==> config.mk <==
export PLATFORM = asap7
export DESIGN_NAME = fetch_stage
export DESIGN_NICKNAME = d
export VERILOG_FILES = /design/src/rtl/fetch_stage.sv
export SDC_FILE = /design/constraint.sdc
export NUM_CORES = 1
export LEC_CHECK = 0
export BUFFER_PORTS_ARGS = -buffer_cell BUFx2_ASAP7_75t_R
export CORE_MARGIN = 1
export CORE_UTILIZATION = 50
export CORNER = TC
export DETAILED_ROUTE_END_ITERATION = 16
export HOLD_SLACK_MARGIN = 12.0
export PLACE_DENSITY_LB_ADDON = 0.05
export REMOVE_ABC_BUFFERS = 1
export SYNTH_ARGS = -nofsm -noshare
export SYNTH_HDL_FRONTEND = slang
export SYNTH_SLANG_ARGS = --single-unit
export TNS_END_PERCENT = 20
==> constraint.sdc <==
# times in ps, capacitances in fF
create_clock -name clk -period 380 [get_ports clk]
set_input_delay 19 -clock clk [delete_from_list [all_inputs] [get_ports clk]]
set_output_delay 19 -clock clk [all_outputs]
set_load 2 [all_outputs]
==> src/rtl/fetch_stage.sv <==
// rtl/fetch_stage.sv - instruction fetch stage with IF/ID register and imem handshake
//
// Purpose: holds the fetch PC, issues instruction memory requests, parks a
// fetched word while decode is stalled, and discards the in-flight response
// when a redirect arrives before the memory has answered.
//
// Ports:
//   clk, rst                  clock, synchronous active-high reset
//   stallF, stallD, flushD    hazard unit controls
//   pcsrcD, pcbranchD, jumpD  redirect sources resolved in decode
//   imem_req, imem_addr       fetch request / address (address equals pcF)
//   imem_ack, imem_rdata      memory response (ack may be combinational)
//   pcF                       fetch PC
//   instrD, pcplus4D, validD  IF/ID register contents
//   opD, functD               opcode and funct fields of instrD
//   imem_stallF               memory wait indication to the hazard unit
//
// Configuration: define FETCH_DELAY_SLOT_EN to deliver the sequential
// instruction fetched (or parked) during a redirect as a branch delay slot;
// otherwise that instruction becomes a bubble.

module fetch_stage #(
   parameter logic [31:0] RESET_PC = 32'h0000_0000
) (
   input  logic        clk,
   input  logic        rst,
   input  logic        stallF,
   input  logic        stallD,
   input  logic        flushD,
   input  logic        pcsrcD,
   input  logic [31:0] pcbranchD,
   input  logic        jumpD,
   output logic        imem_req,
   output logic [31:0] imem_addr,
   input  logic        imem_ack,
   input  logic [31:0] imem_rdata,
   output logic [31:0] pcF,
   output logic [31:0] instrD,
   output logic [31:0] pcplus4D,
   output logic [5:0]  opD,
   output logic [5:0]  functD,
   output logic        validD,
   output logic        imem_stallF
);

`ifdef FETCH_DELAY_SLOT_EN
   localparam logic DELAY_SLOT = 1'b1;
`else
   localparam logic DELAY_SLOT = 1'b0;
`endif

   typedef enum logic [1:0] {RUN, HOLD, DROP} state_t;

   state_t      state_q, state_d;
   logic [31:0] pc_q, pc_d;
   logic [31:0] instr_q, instr_d;
   logic [31:0] pc4_q, pc4_d;
   logic        valid_q, valid_d;
   logic [31:0] hold_instr_q, hold_instr_d;
   logic [31:0] hold_pc4_q, hold_pc4_d;
   logic [31:0] tgt_q, tgt_d;

   logic [31:0] pc_plus4;
   logic        redirect;
   logic [31:0] target;

   assign pc_plus4 = pc_q + 32'd4;
   assign redirect = valid_q & ~stallD & (pcsrcD | jumpD);
   assign target   = pcsrcD ? pcbranchD : {pc4_q[31:28], instr_q[25:0], 2'b00};

   assign imem_req    = (state_q != HOLD);
   assign imem_addr   = pc_q;
   assign imem_stallF = imem_req & ~imem_ack;
   assign pcF         = pc_q;
   assign instrD      = instr_q;
   assign pcplus4D    = pc4_q;
   assign validD      = valid_q;
   assign opD         = instr_q[31:26];
   assign functD      = instr_q[5:0];

   always_comb begin
      state_d      = state_q;
      pc_d         = pc_q;
      instr_d      = instr_q;
      pc4_d        = pc4_q;
      valid_d      = valid_q;
      hold_instr_d = hold_instr_q;
      hold_pc4_d   = hold_pc4_q;
      tgt_d        = tgt_q;

      case (state_q)
         RUN: begin
            if (imem_ack) begin
               // A redirect takes precedence over a fetch stall.
               if (redirect)     pc_d = target;
               else if (!stallF) pc_d = pc_plus4;

               if (flushD) begin
                  instr_d = 32'h0;
                  valid_d = 1'b0;
               end else if (redirect) begin
                  // The word arriving now is the sequential (delay-slot) one.
                  if (DELAY_SLOT) begin
                     instr_d = imem_rdata;
                     pc4_d   = pc_plus4;
                     valid_d = 1'b1;
                  end else begin
                     instr_d = 32'h0;
                     valid_d = 1'b0;
                  end
               end else if (stallD) begin
                  hold_instr_d = imem_rdata;
                  hold_pc4_d   = pc_plus4;
                  state_d      = HOLD;
               end else begin
                  instr_d = imem_rdata;
                  pc4_d   = pc_plus4;
                  valid_d = 1'b1;
               end
            end else begin
               // Address must stay stable while the request is outstanding,
               // so a redirect is remembered and applied once the stale
               // response has been consumed.
               if (redirect) begin
                  tgt_d   = target;
                  state_d = DROP;
               end
               if (redirect || flushD) begin
                  instr_d = 32'h0;
                  valid_d = 1'b0;
               end
            end
         end

         HOLD: begin
            if (flushD) begin
               instr_d = 32'h0;
               valid_d = 1'b0;
               if (redirect) pc_d = target;
               state_d = RUN;
            end else if (redirect) begin
               pc_d = target;
               if (DELAY_SLOT) begin
                  instr_d = hold_instr_q;
                  pc4_d   = hold_pc4_q;
                  valid_d = 1'b1;
               end else begin
                  instr_d = 32'h0;
                  valid_d = 1'b0;
               end
               state_d = RUN;
            end else if (!stallD) begin
               instr_d = hold_instr_q;
               pc4_d   = hold_pc4_q;
               valid_d = 1'b1;
               state_d = RUN;
            end
         end

         DROP: begin
            if (flushD) begin
               instr_d = 32'h0;
               valid_d = 1'b0;
            end
            if (imem_ack) begin
               pc_d    = tgt_q;
               state_d = RUN;
            end
         end

         default: state_d = RUN;
      endcase
   end

   always_ff @(posedge clk) begin
      if (rst) begin
         state_q      <= RUN;
         pc_q         <= RESET_PC;
         instr_q      <= 32'h0;
         pc4_q        <= 32'h0;
         valid_q      <= 1'b0;
         hold_instr_q <= 32'h0;
         hold_pc4_q   <= 32'h0;
         tgt_q        <= 32'h0;
      end else begin
         state_q      <= state_d;
         pc_q         <= pc_d;
         instr_q      <= instr_d;
         pc4_q        <= pc4_d;
         valid_q      <= valid_d;
         hold_instr_q <= hold_instr_d;
         hold_pc4_q   <= hold_pc4_d;
         tgt_q        <= tgt_d;
      end
   end

endmodule

==> metrics.cfg, run 1 <==
[sta]
grt_setup_unrepaired = no
post-route-period-util_pct = 93.3
final-hold-violation-count = 0
timing.fmax_mhz = 2820
setup_viol = 0
maxSlewViolCount = 0
hold_ws_ps = 13.4
layout_min_cycle_time_ps = 355
worstMarginPinSlew_ps = 153
skew_ps = 10.1
relSlewSlack_pct = 52.2

[die]
die_area_um2 = 399
fp.dieH_um = 20.0
die_w_um = 20.0
ios = 215
start_util_pct = 50.5
fp-row-count = 66
core-area_um2 = 319

[setup_path]
cp.arrival_ps = 336
crit_type = flip-flop to output pin
worstPathRequired_ps = 361
crit_path_end_kind = output pin
startpoint_type = flip-flop
crit_fanout = 14

[pwr]
power_mw = 1.45
clockPowerShare_pct = 35.1
ir_drop_mv = 2.69
power_density_mw_per_mm2 = 7610
leakage_nw = 177
combPwrFrac_pct = 18.9
power_switching_uw = 424
switching_share_pct = 29.4
seq_power_share_pct = 46.0
p_int_mw = 1.02

[clock_network]
htreeDepth = 4
cts_sinks = 195
tritoncts = built
numCtsBuffers = 17
cts-root-buf = BUFx4
clk_latency_ps = 93
clkTransAtPathRegs_ps = 21
cts_max_path_buffers = 2

[detailed_routing]
ant_nets = 0
dr.pass1.iters = 4
drc = 0
first_iter_violations = 328
wl_m3_um = 1950
vias_per_cell = 7.76
wl_m2_um = 1700
wl_per_cell_um = 2.45
dr_wl_m4_um = 372
vias = 13100
drt-total-wl_um = 4130

[synthesis]
netlist_area_um2 = 161
yosys.area.top_type_share_pct = 35.2
syn_avg_cell_area_um2 = 0.126
ys_ff_latch = 195
synth.distinct_cells = 38
synthArstFlopShare_pct = 0
synth_top_area_cell = DFFHQNx1
syn_inst = 1280
synth_ff_type = DFFHQNx1
synthTopCellsByArea = DFFHQNx1 35%, OA21x2 8.0%, OA211x2 7.2%, BUFx2 7.1%, INVx1 4.2%
ys_seq_area_share_pct = 35.2
yosysWarningCount = 1

[global_routing]
grt_pass1_vias = 11800
grt_pass1_wl_um = 6260
overflow = 0
grt_max_degree = 51
track_usage_pct = 12.1

[placement]
portBuffers = 214
gp_congestion = 0.579
dp_hpwl_um = 2770
dpl_cell_area_um2 = 173

[final_layout]
design_area_um2 = 190
areaGrowthSynthToFinish_pct = 17.8
drive_gt1_share_pct = 50.9
nNetsFinal = 1616
diodes = 0

[run]
max-cap-violations = 0

[run_status]
status = finished, final reports clean

[worst_hold_path]
hold_class = input pin to flip-flop

power by group through the flow:
stage | clock network, mW | logic, mW | registers, mW
after global placement | 0 | 0.245 | 0.688
final | 0.508 | 0.273 | 0.665
after detailed placement | 0 | 0.246 | 0.688
after floorplan | 0 | 0.160 | 0.687
after CTS | 0.509 | 0.271 | 0.665
after global routing | 0.526 | 0.285 | 0.665
metrics by stage:
stage          TNS (ps)  cells  utilization (%)  worst slack [ps]
6_report              0   1689             59.5              25.5
2_1_floorplan    -28544   1116                -              -220
4_1_cts               0   1678             59.2              23.4
3_5_place_dp          0   1502             54.0              59.8
3_3_place_gp          0   1502             54.0              66.3
5_1_grt               0   1689             59.5              13.1
state kept, by name, summed over array words and instances (netlist names):
register	flops
hold_instr_q	32
hold_pc4_q	32
imem_addr	32
instrD	32
pcplus4D	32
tgt_q	32
state_q	2
validD	1
cell type report:
type,instances,area (um^2)
fill,1773,129
sequential,195,56.9
multi-input combinational,766,85.5
clock inverter,12,1.95
timing repair buffer,409,30.9
tap,132,3.85
inverter,155,6.84
clock buffer,20,4.13
cells in the final DEF (no fill, tap or decap), drive strengths merged, types with 14 or more instances in the layout:
cell type	synthesis	layout
INV	155	164
NAND2	68	68
AND4	42	42
OA21	126	126
AND2	32	32
AND3	14	14
AO21	31	31
AOI221	29	29
BUF	164	429
NOR2	36	36
OR2	57	57
AOI211	34	34
DFFHQN	195	195
AO32	36	36
OR4	18	18
OA211	100	100
OR3	61	61
repair_timing:
item	4_1_cts	5_1_grt
resized for setup	1	0
hold buffers	144	11
setup endpoints to repair	1	0
setup buffers	0	0
hold endpoints to repair	162	11
logic make-up (layout without fill, tap and decap cells):
group	Yosys count	after routing	synth area share (%)
simple gates	342	342	19.5
flops	195	195	35.2
compound gates	412	412	32.2
buf+inv	319	596	11.8
xor+xnor	12	12	1.19
critical path, stage by stage (launching register included):
cell and delay (ps):
DFFHQNx2 78, AND2x2 41, INVx2 34, BUFx3 42
AND2x2 29, BUFx2 21
synth_stat cells, types with 2 or more instances:
cell type  count
DFFHQNx1     195
BUFx2        158
INVx1        155
OA21x2       126
OA211x2      100
NAND2x1       68
OR3x1         60
OR2x2         57
AND4x1        42
AO32x1        36
NOR2x1        36
AOI211x1      34
AND2x2        32
AO21x1        31
AOI221x1      29
OR4x1         17
AND3x1        14
AO221x1       11
OAI21x1       11
XNOR2x2       11
AOI21x1       10
NOR3x1         6
OR5x1          6
AO22x1         5
OA31x2         5
AO31x2         4
AO211x2        3
AO222x2        3
BUFx3          3
BUFx6f         3
OA221x2        2
path summary, 6_finish.rpt:
check	from	end	slack, ps	cells past startpoint
hold / removal	rst	pcplus4D[7]	13	5
hold reg to reg	pcplus4D[7]	pcplus4D[7]	58	1
setup reg to reg	imem_addr[4]	imem_addr[19]	50	5
setup / recovery	state_q[1]	imem_stallF	25	5
layer usage:
layer,up-vias,share of wire [%],track usage [%]
M4,143,9.0,3.00
M7,-,0,0
M5,0,2.7,2.76
M2,7099,41,29.6
M1,5013,-,-
M3,849,47,23.7
M6,0,0,0
(Power assumes the default switching activity.)
==> run 2, diff against run 1 <==
--- a/config.mk
+++ b/config.mk
@@ -6,8 +6,10 @@
 export NUM_CORES = 1
 export LEC_CHECK = 0
 export BUFFER_PORTS_ARGS = -buffer_cell BUFx2_ASAP7_75t_R
+export CELL_PAD_IN_SITES_DETAIL_PLACEMENT = 0
+export CELL_PAD_IN_SITES_GLOBAL_PLACEMENT = 1
 export CORE_MARGIN = 1
-export CORE_UTILIZATION = 50
+export CORE_UTILIZATION = 45
 export CORNER = TC
 export DETAILED_ROUTE_END_ITERATION = 16
 export HOLD_SLACK_MARGIN = 12.0
==> metrics.cfg, run 2 (same netlist as run 1, synthesis figures left out) <==
[placement]
placedCellCount = 1506  ; +0.27%
dp_hpwl_um = 2810  ; +1.4%
gp_congestion = 0.579  ; about the same
portBuffers = 214  ; unchanged
dpl_cell_area_um2 = 173  ; unchanged

[setup_path]
crit_type = flip-flop to output pin
crit_fanout = 25  ; +11
cp.arrival_ps = 338  ; +3 ps
critPathMaxStageDelay_ps = 57  ; -21 ps
worstPathRequired_ps = 361  ; about the same
path_cells = INVx2, BUFx3, AND2x2, INVx1, BUFx6f, AND2x2, BUFx2
startpoint_type = flip-flop
crit_path_end_kind = output pin
crit_path_frequent_cell = AND2x2
crit_slowest_cell = DFFHQNx1

[die]
fp.dieH_um = 20.9  ; +4.9%
core-area_um2 = 352  ; +10%
die_w_um = 20.9  ; +4.9%
start_util_pct = 45.8  ; -4.7 points
ios = 215  ; unchanged
die_area_um2 = 438  ; +10%
fp-row-count = 69  ; +4.5%

[clock_network]
tritoncts = built
cts-root-buf = BUFx4
numCtsBuffers = 17  ; unchanged
post-cts-setup-buffers = 0  ; unchanged
holdBufCountCts = 143  ; -0.69%
clkTransAtPathRegs_ps = 20  ; about the same
cts_sinks = 195  ; unchanged
clk_latency_ps = 89  ; -4 ps
htreeDepth = 4  ; unchanged
postCtsResizedCells = 0  ; -1
cts_max_path_buffers = 2  ; unchanged

[sta]
skew_ps = 6.11  ; -4.01 ps
post-route-period-util_pct = 94.0  ; +0.68 points
worstMarginPinSlew_ps = 267  ; +114 ps
final-hold-violation-count = 0  ; unchanged
timing.fmax_mhz = 2800  ; -0.72%
layout_min_cycle_time_ps = 357  ; +2.57 ps
maxSlewViolCount = 0  ; unchanged
setup_viol = 0  ; unchanged
relSlewSlack_pct = 16.5  ; -36 points
hold_ws_ps = 12.7  ; -0.742 ps
grt_setup_unrepaired = no

[detailed_routing]
dr_wl_m4_um = 319  ; -14%
wl_per_cell_um = 2.46  ; +0.35%
drc = 0  ; unchanged
vias = 13000  ; -1.1%
wl_m3_um = 1940  ; -0.77%
first_iter_violations = 315  ; -4.0%
drt-total-wl_um = 4150  ; +0.29%
top_layer = M6
dr.pass1.iters = 4  ; unchanged
vias_per_cell = 7.68  ; -0.99%
wl_m2_um = 1770  ; +4.1%
ant_nets = 0  ; unchanged

[global_routing]
grt_max_degree = 87  ; +71%
grt_pass1_wl_um = 6310  ; +0.81%
track_usage_pct = 11.3  ; -0.82 points
overflow = 0  ; unchanged
grt_pass1_vias = 11700  ; -0.97%

[final_layout]
layout_common_cells = 363 x BUFx2, 194 x DFFHQNx1, 153 x INVx1
final_common_cell = BUFx2
areaGrowthSynthToFinish_pct = 18.1
diodes = 0  ; unchanged
nFillCells = 1892  ; +6.7%
design_area_um2 = 190  ; +0.21%
post-route-util_pct = 54.1  ; -5.4 points
drive_gt1_share_pct = 50.6  ; -0.29 points
fin_cells = 1688  ; -0.059%
nNetsFinal = 1609  ; -0.43%

[pwr]
leakage_nw = 179  ; +0.87%
power_mw = 1.53  ; +5.5%
clockPowerShare_pct = 38.5  ; +3.4 points
p_int_mw = 1.12  ; +9.2%
power_density_mw_per_mm2 = 8010  ; +5.3%
power_switching_uw = 410  ; -3.5%
seq_power_share_pct = 43.5  ; -2.5 points
combPwrFrac_pct = 17.9  ; -1.0 points
ir_drop_mv = 3.54  ; +32%
switching_share_pct = 26.9  ; -2.5 points

[run]
max-cap-violations = 0  ; unchanged

[worst_hold_path]
hold_class = input pin to flip-flop

[run_status]
status = finished, final reports clean

==> run 2: changes by cell type in the layout (fill, tap and decap cells not counted) <==
cell          delta
BUFx24           +4
BUFx2            -5
BUFx10           -2
BUFx4f           +2
INVx1            +1
BUFx3            -3
BUFx6f           +2
INVx2            -1
CKINVDCx5p33     -2
INVx6            -3
==> run 2: power groups by stage <==
stage / logic, mW / registers, mW / clock network [mW]
after floorplan: 0.160 / 0.687 / 0
after global placement: 0.248 / 0.687 / 0
after detailed placement: 0.248 / 0.687 / 0
after CTS: 0.273 / 0.665 / 0.592
after global routing: 0.287 / 0.665 / 0.610
final: 0.274 / 0.664 / 0.587
==> run 2: metal layers <==
metal	vias up	GRT usage, %
M1	4999	-
M2	7124	27.6
M3	706	21.8
M4	134	3.28
M5	3	2.49
M6	0	0
M7	-	0
==> run 2: worst paths after layout <==
| path | to | startpoint | cells after the start | slack, ps |
|---|---|---|---|---|
| worst max-delay path | imem_stallF | state_q[0] | 7 | 23 |
| worst min-delay path | pcplus4D[4] | rst | 4 | 13 |
| worst max register to register | pcplus4D[20] | imem_addr[5] | 5 | 50 |
| worst min register to register | pcplus4D[7] | pcplus4D[7] | 1 | 58 |
==> run 2: worst max-delay path: cells and delay by family (launching register included) <==
kind	cells	cell delay, ps
simple gates	2	72
buf+inv	5	112
flops	1	57
==> run 2: final cells by class <==
| class | count | area [um^2] | share of cell area, % |
|---|---|---|---|
| Tap cell | 138 | 4.02 | 2.11 |
| Clock inverter | 7 | 0.962 | 0.505 |
| Timing Repair Buffer | 402 | 30.4 | 16.0 |
| Inverter | 155 | 6.82 | 3.58 |
| Sequential cell | 195 | 56.9 | 29.9 |
| Clock buffer | 25 | 5.90 | 3.10 |
| Multi-Input combinational cell | 766 | 85.5 | 44.9 |
==> run 2: through the flow <==
stage | setup TNS (ps) | setup WS [ps]
after floorplan | -28544 | -220
after detailed placement | 0 | 54.4
after global placement | 0 | 58.9
after global routing | 0 | 6.35
final | 0 | 22.9
after CTS | 0 | 20.9
==> run 3, diff against run 2 <==
--- a/config.mk
+++ b/config.mk
@@ -5,9 +5,11 @@
 export SDC_FILE = /design/constraint.sdc
 export NUM_CORES = 1
 export LEC_CHECK = 0
+export ABC_CLOCK_PERIOD_IN_PS = 380
 export BUFFER_PORTS_ARGS = -buffer_cell BUFx2_ASAP7_75t_R
 export CELL_PAD_IN_SITES_DETAIL_PLACEMENT = 0
 export CELL_PAD_IN_SITES_GLOBAL_PLACEMENT = 1
+export CORE_ASPECT_RATIO = 0.6
 export CORE_MARGIN = 1
 export CORE_UTILIZATION = 45
 export CORNER = TC
@@ -15,6 +17,7 @@
 export HOLD_SLACK_MARGIN = 12.0
 export PLACE_DENSITY_LB_ADDON = 0.05
 export REMOVE_ABC_BUFFERS = 1
+export SKIP_CTS_REPAIR_TIMING = 1
 export SYNTH_ARGS = -nofsm -noshare
 export SYNTH_HDL_FRONTEND = slang
 export SYNTH_SLANG_ARGS = --single-unit
==> metrics.cfg, run 3 (same netlist as run 1, synthesis figures left out) <==
[clock_network]
clkTransAtPathRegs_ps = 14  ; -6 ps
cts_sinks = 195  ; unchanged
tritoncts = built
cts_max_path_buffers = 2  ; unchanged
htreeDepth = 4  ; unchanged
clk_latency_ps = 81  ; -8 ps
cts-root-buf = BUFx8
numCtsBuffers = 17  ; unchanged

[setup_path]
worstRegToRegCells = 5  ; unchanged
path_cells = AND2x2, INVx1, BUFx3, AND2x2, BUFx2
r2r_setup_slack_ps = 40  ; -10 ps
rr_startpoint = imem_addr[5]
crit_path_end_kind = output pin
crit_fanout = 21  ; -16%
crit_type = flip-flop to output pin
cp.arrival_ps = 340  ; +2 ps
worstPathRequired_ps = 361  ; about the same
crit_end = imem_stallF
critPathMaxStageDelay_ps = 81  ; +23 ps
crit_path_frequent_cell = AND2x2
crit_start = state_q[1]
r2r_end = pcplus4D[20]
crit_slowest_cell = DFFHQNx2
startpoint_type = flip-flop

[final_layout]
areaGrowthSynthToFinish_pct = 16.6
post-route-util_pct = 52.9  ; -1.2 points
diodes = 0  ; unchanged
register_area_um2 = 56.9  ; unchanged
final_common_cell = BUFx2
layout_common_cells = 333 x BUFx2, 194 x DFFHQNx1, 153 x INVx1
nFillCells = 1901  ; +0.48%
drive_gt1_share_pct = 49.4  ; -1.1 points
multi_input_area_um2 = 85.5  ; unchanged
nNetsFinal = 1574  ; -2.2%

[detailed_routing]
wl_m2_um = 1830  ; +3.7%
vias_per_cell = 8.16  ; +6.2%
wl_m3_um = 2010  ; +3.9%
vias = 13200  ; +2.1%
first_iter_violations = 359  ; +14%
ant_nets = 0  ; unchanged
drc = 0  ; unchanged
dr.pass1.iters = 6  ; +2
drt-total-wl_um = 4380  ; +5.5%
wl_per_cell_um = 2.70  ; +9.8%
dr_wl_m4_um = 398  ; +25%
top_layer = M5

[pwr]
seq_power_share_pct = 42.1  ; -1.4 points
power_switching_uw = 424  ; +3.5%
switching_share_pct = 26.7  ; -0.16 points
ir_drop_mv = 3.84  ; +8.5%
clockPowerShare_pct = 40.9  ; +2.4 points
power_density_mw_per_mm2 = 8440  ; +5.4%
p_int_mw = 1.16  ; +4.3%
power_mw = 1.59  ; +4.1%
leakage_nw = 178  ; -0.64%
combPwrFrac_pct = 17.0  ; -0.9 points

[placement]
dp_hpwl_um = 2890  ; +2.9%
portBuffers = 214  ; unchanged
gp_congestion = 0.566  ; -2.2%
dp_slack_ps = 50.8  ; -3.58 ps

[die]
fp-row-count = 54  ; -22%
fp.dieH_um = 16.7  ; -20%
start_util_pct = 45.3  ; -0.48 points
die_w_um = 26.4  ; +26%
die_area_um2 = 441  ; +0.57%
core-area_um2 = 356  ; +1.1%
ios = 215  ; unchanged

[sta]
timing.fmax_mhz = 2790  ; -0.45%
maxSlewViolCount = 0  ; unchanged
relSlewSlack_pct = 48.4  ; +32 points
grt_setup_unrepaired = no
worstMarginPinSlew_ps = 165  ; -102 ps
setup_viol = 0  ; unchanged
post-route-period-util_pct = 94.4  ; +0.43 points
setup_slack_ps = 21.3  ; -1.62 ps
final-hold-violation-count = 0  ; unchanged
skew_ps = 7.46  ; +1.35 ps
layout_min_cycle_time_ps = 359  ; +1.62 ps

[global_routing]
grt_max_degree = 87  ; unchanged
overflow = 0  ; unchanged
grt_pass1_wl_um = 6400  ; +1.4%
track_usage_pct = 11.5  ; +0.21 points
grt_pass1_vias = 11500  ; -1.2%

[run_status]
status = finished, final reports clean

[worst_hold_path]
hp-start = imem_rdata[10]
hold_class = input pin to flip-flop

[run]
max-cap-violations = 0  ; unchanged

-- run 3: cell types whose count changed in the layout (fill, tap and decap cells not counted), sizes merged --
cell	before	now
BUF	427	391
CKINVDC	1	2
-- run 3: per-stage QoR --
step | cell area [um^2] | std cells | TNS [ps] | hold slack (ps)
after floorplan | 149 | 1116 | -28544 | 13.7
after global placement | 172 | 1474 | 0 | 58.3
after detailed placement | 172 | 1474 | 0 | 57.7
after CTS | 180 | 1506 | 0 | -19.5
after global routing | 188 | 1623 | 0 | 12.0
final | 188 | 1623 | 0 | 13.3
-- run 3: metal layers --
layer,up-vias,GRT usage [%]
M3,866,21.5
M6,0,0
M5,0,2.68
M7,-,0
M2,7270,29.0
M4,172,3.18
M1,4929,-
-- run 3: power by group through the flow --
stage          clock network (mW)  logic [mW]  registers, mW
3_3_place_gp                    0       0.249          0.687
2_1_floorplan                   0       0.160          0.687
4_1_cts                     0.653       0.250          0.670
5_1_grt                     0.671       0.282          0.670
6_report                    0.650       0.269          0.669
3_5_place_dp                    0       0.250          0.687
-- run 3: worst min-delay path by stage --
stage | end | slack (ps) | cells past startpoint
after floorplan | hold_pc4_q[17] | 14 | 1
after global placement | hold_pc4_q[16] | 58 | 1
after detailed placement | hold_pc4_q[16] | 58 | 1
after CTS | state_q[1] | -19 | 3
after global routing | tgt_q[19] | 12 | 4
final | hold_instr_q[10] | 13 | 4
-- run 3: area by class of cell --
type	instances	area share [%]
multi-input cells	766	45.4
clock inverters	8	0.589
repair buffers	367	14.8
flip-flops and latches	195	30.2
inverters	155	3.63
well taps	108	1.67
clock buffers	24	3.62
-- run 3: critical path: cells and delay by family, from the launching register on --
kind	cells	cell delay, ps
flops	1	81
simple gates	2	82
buf+inv	3	92
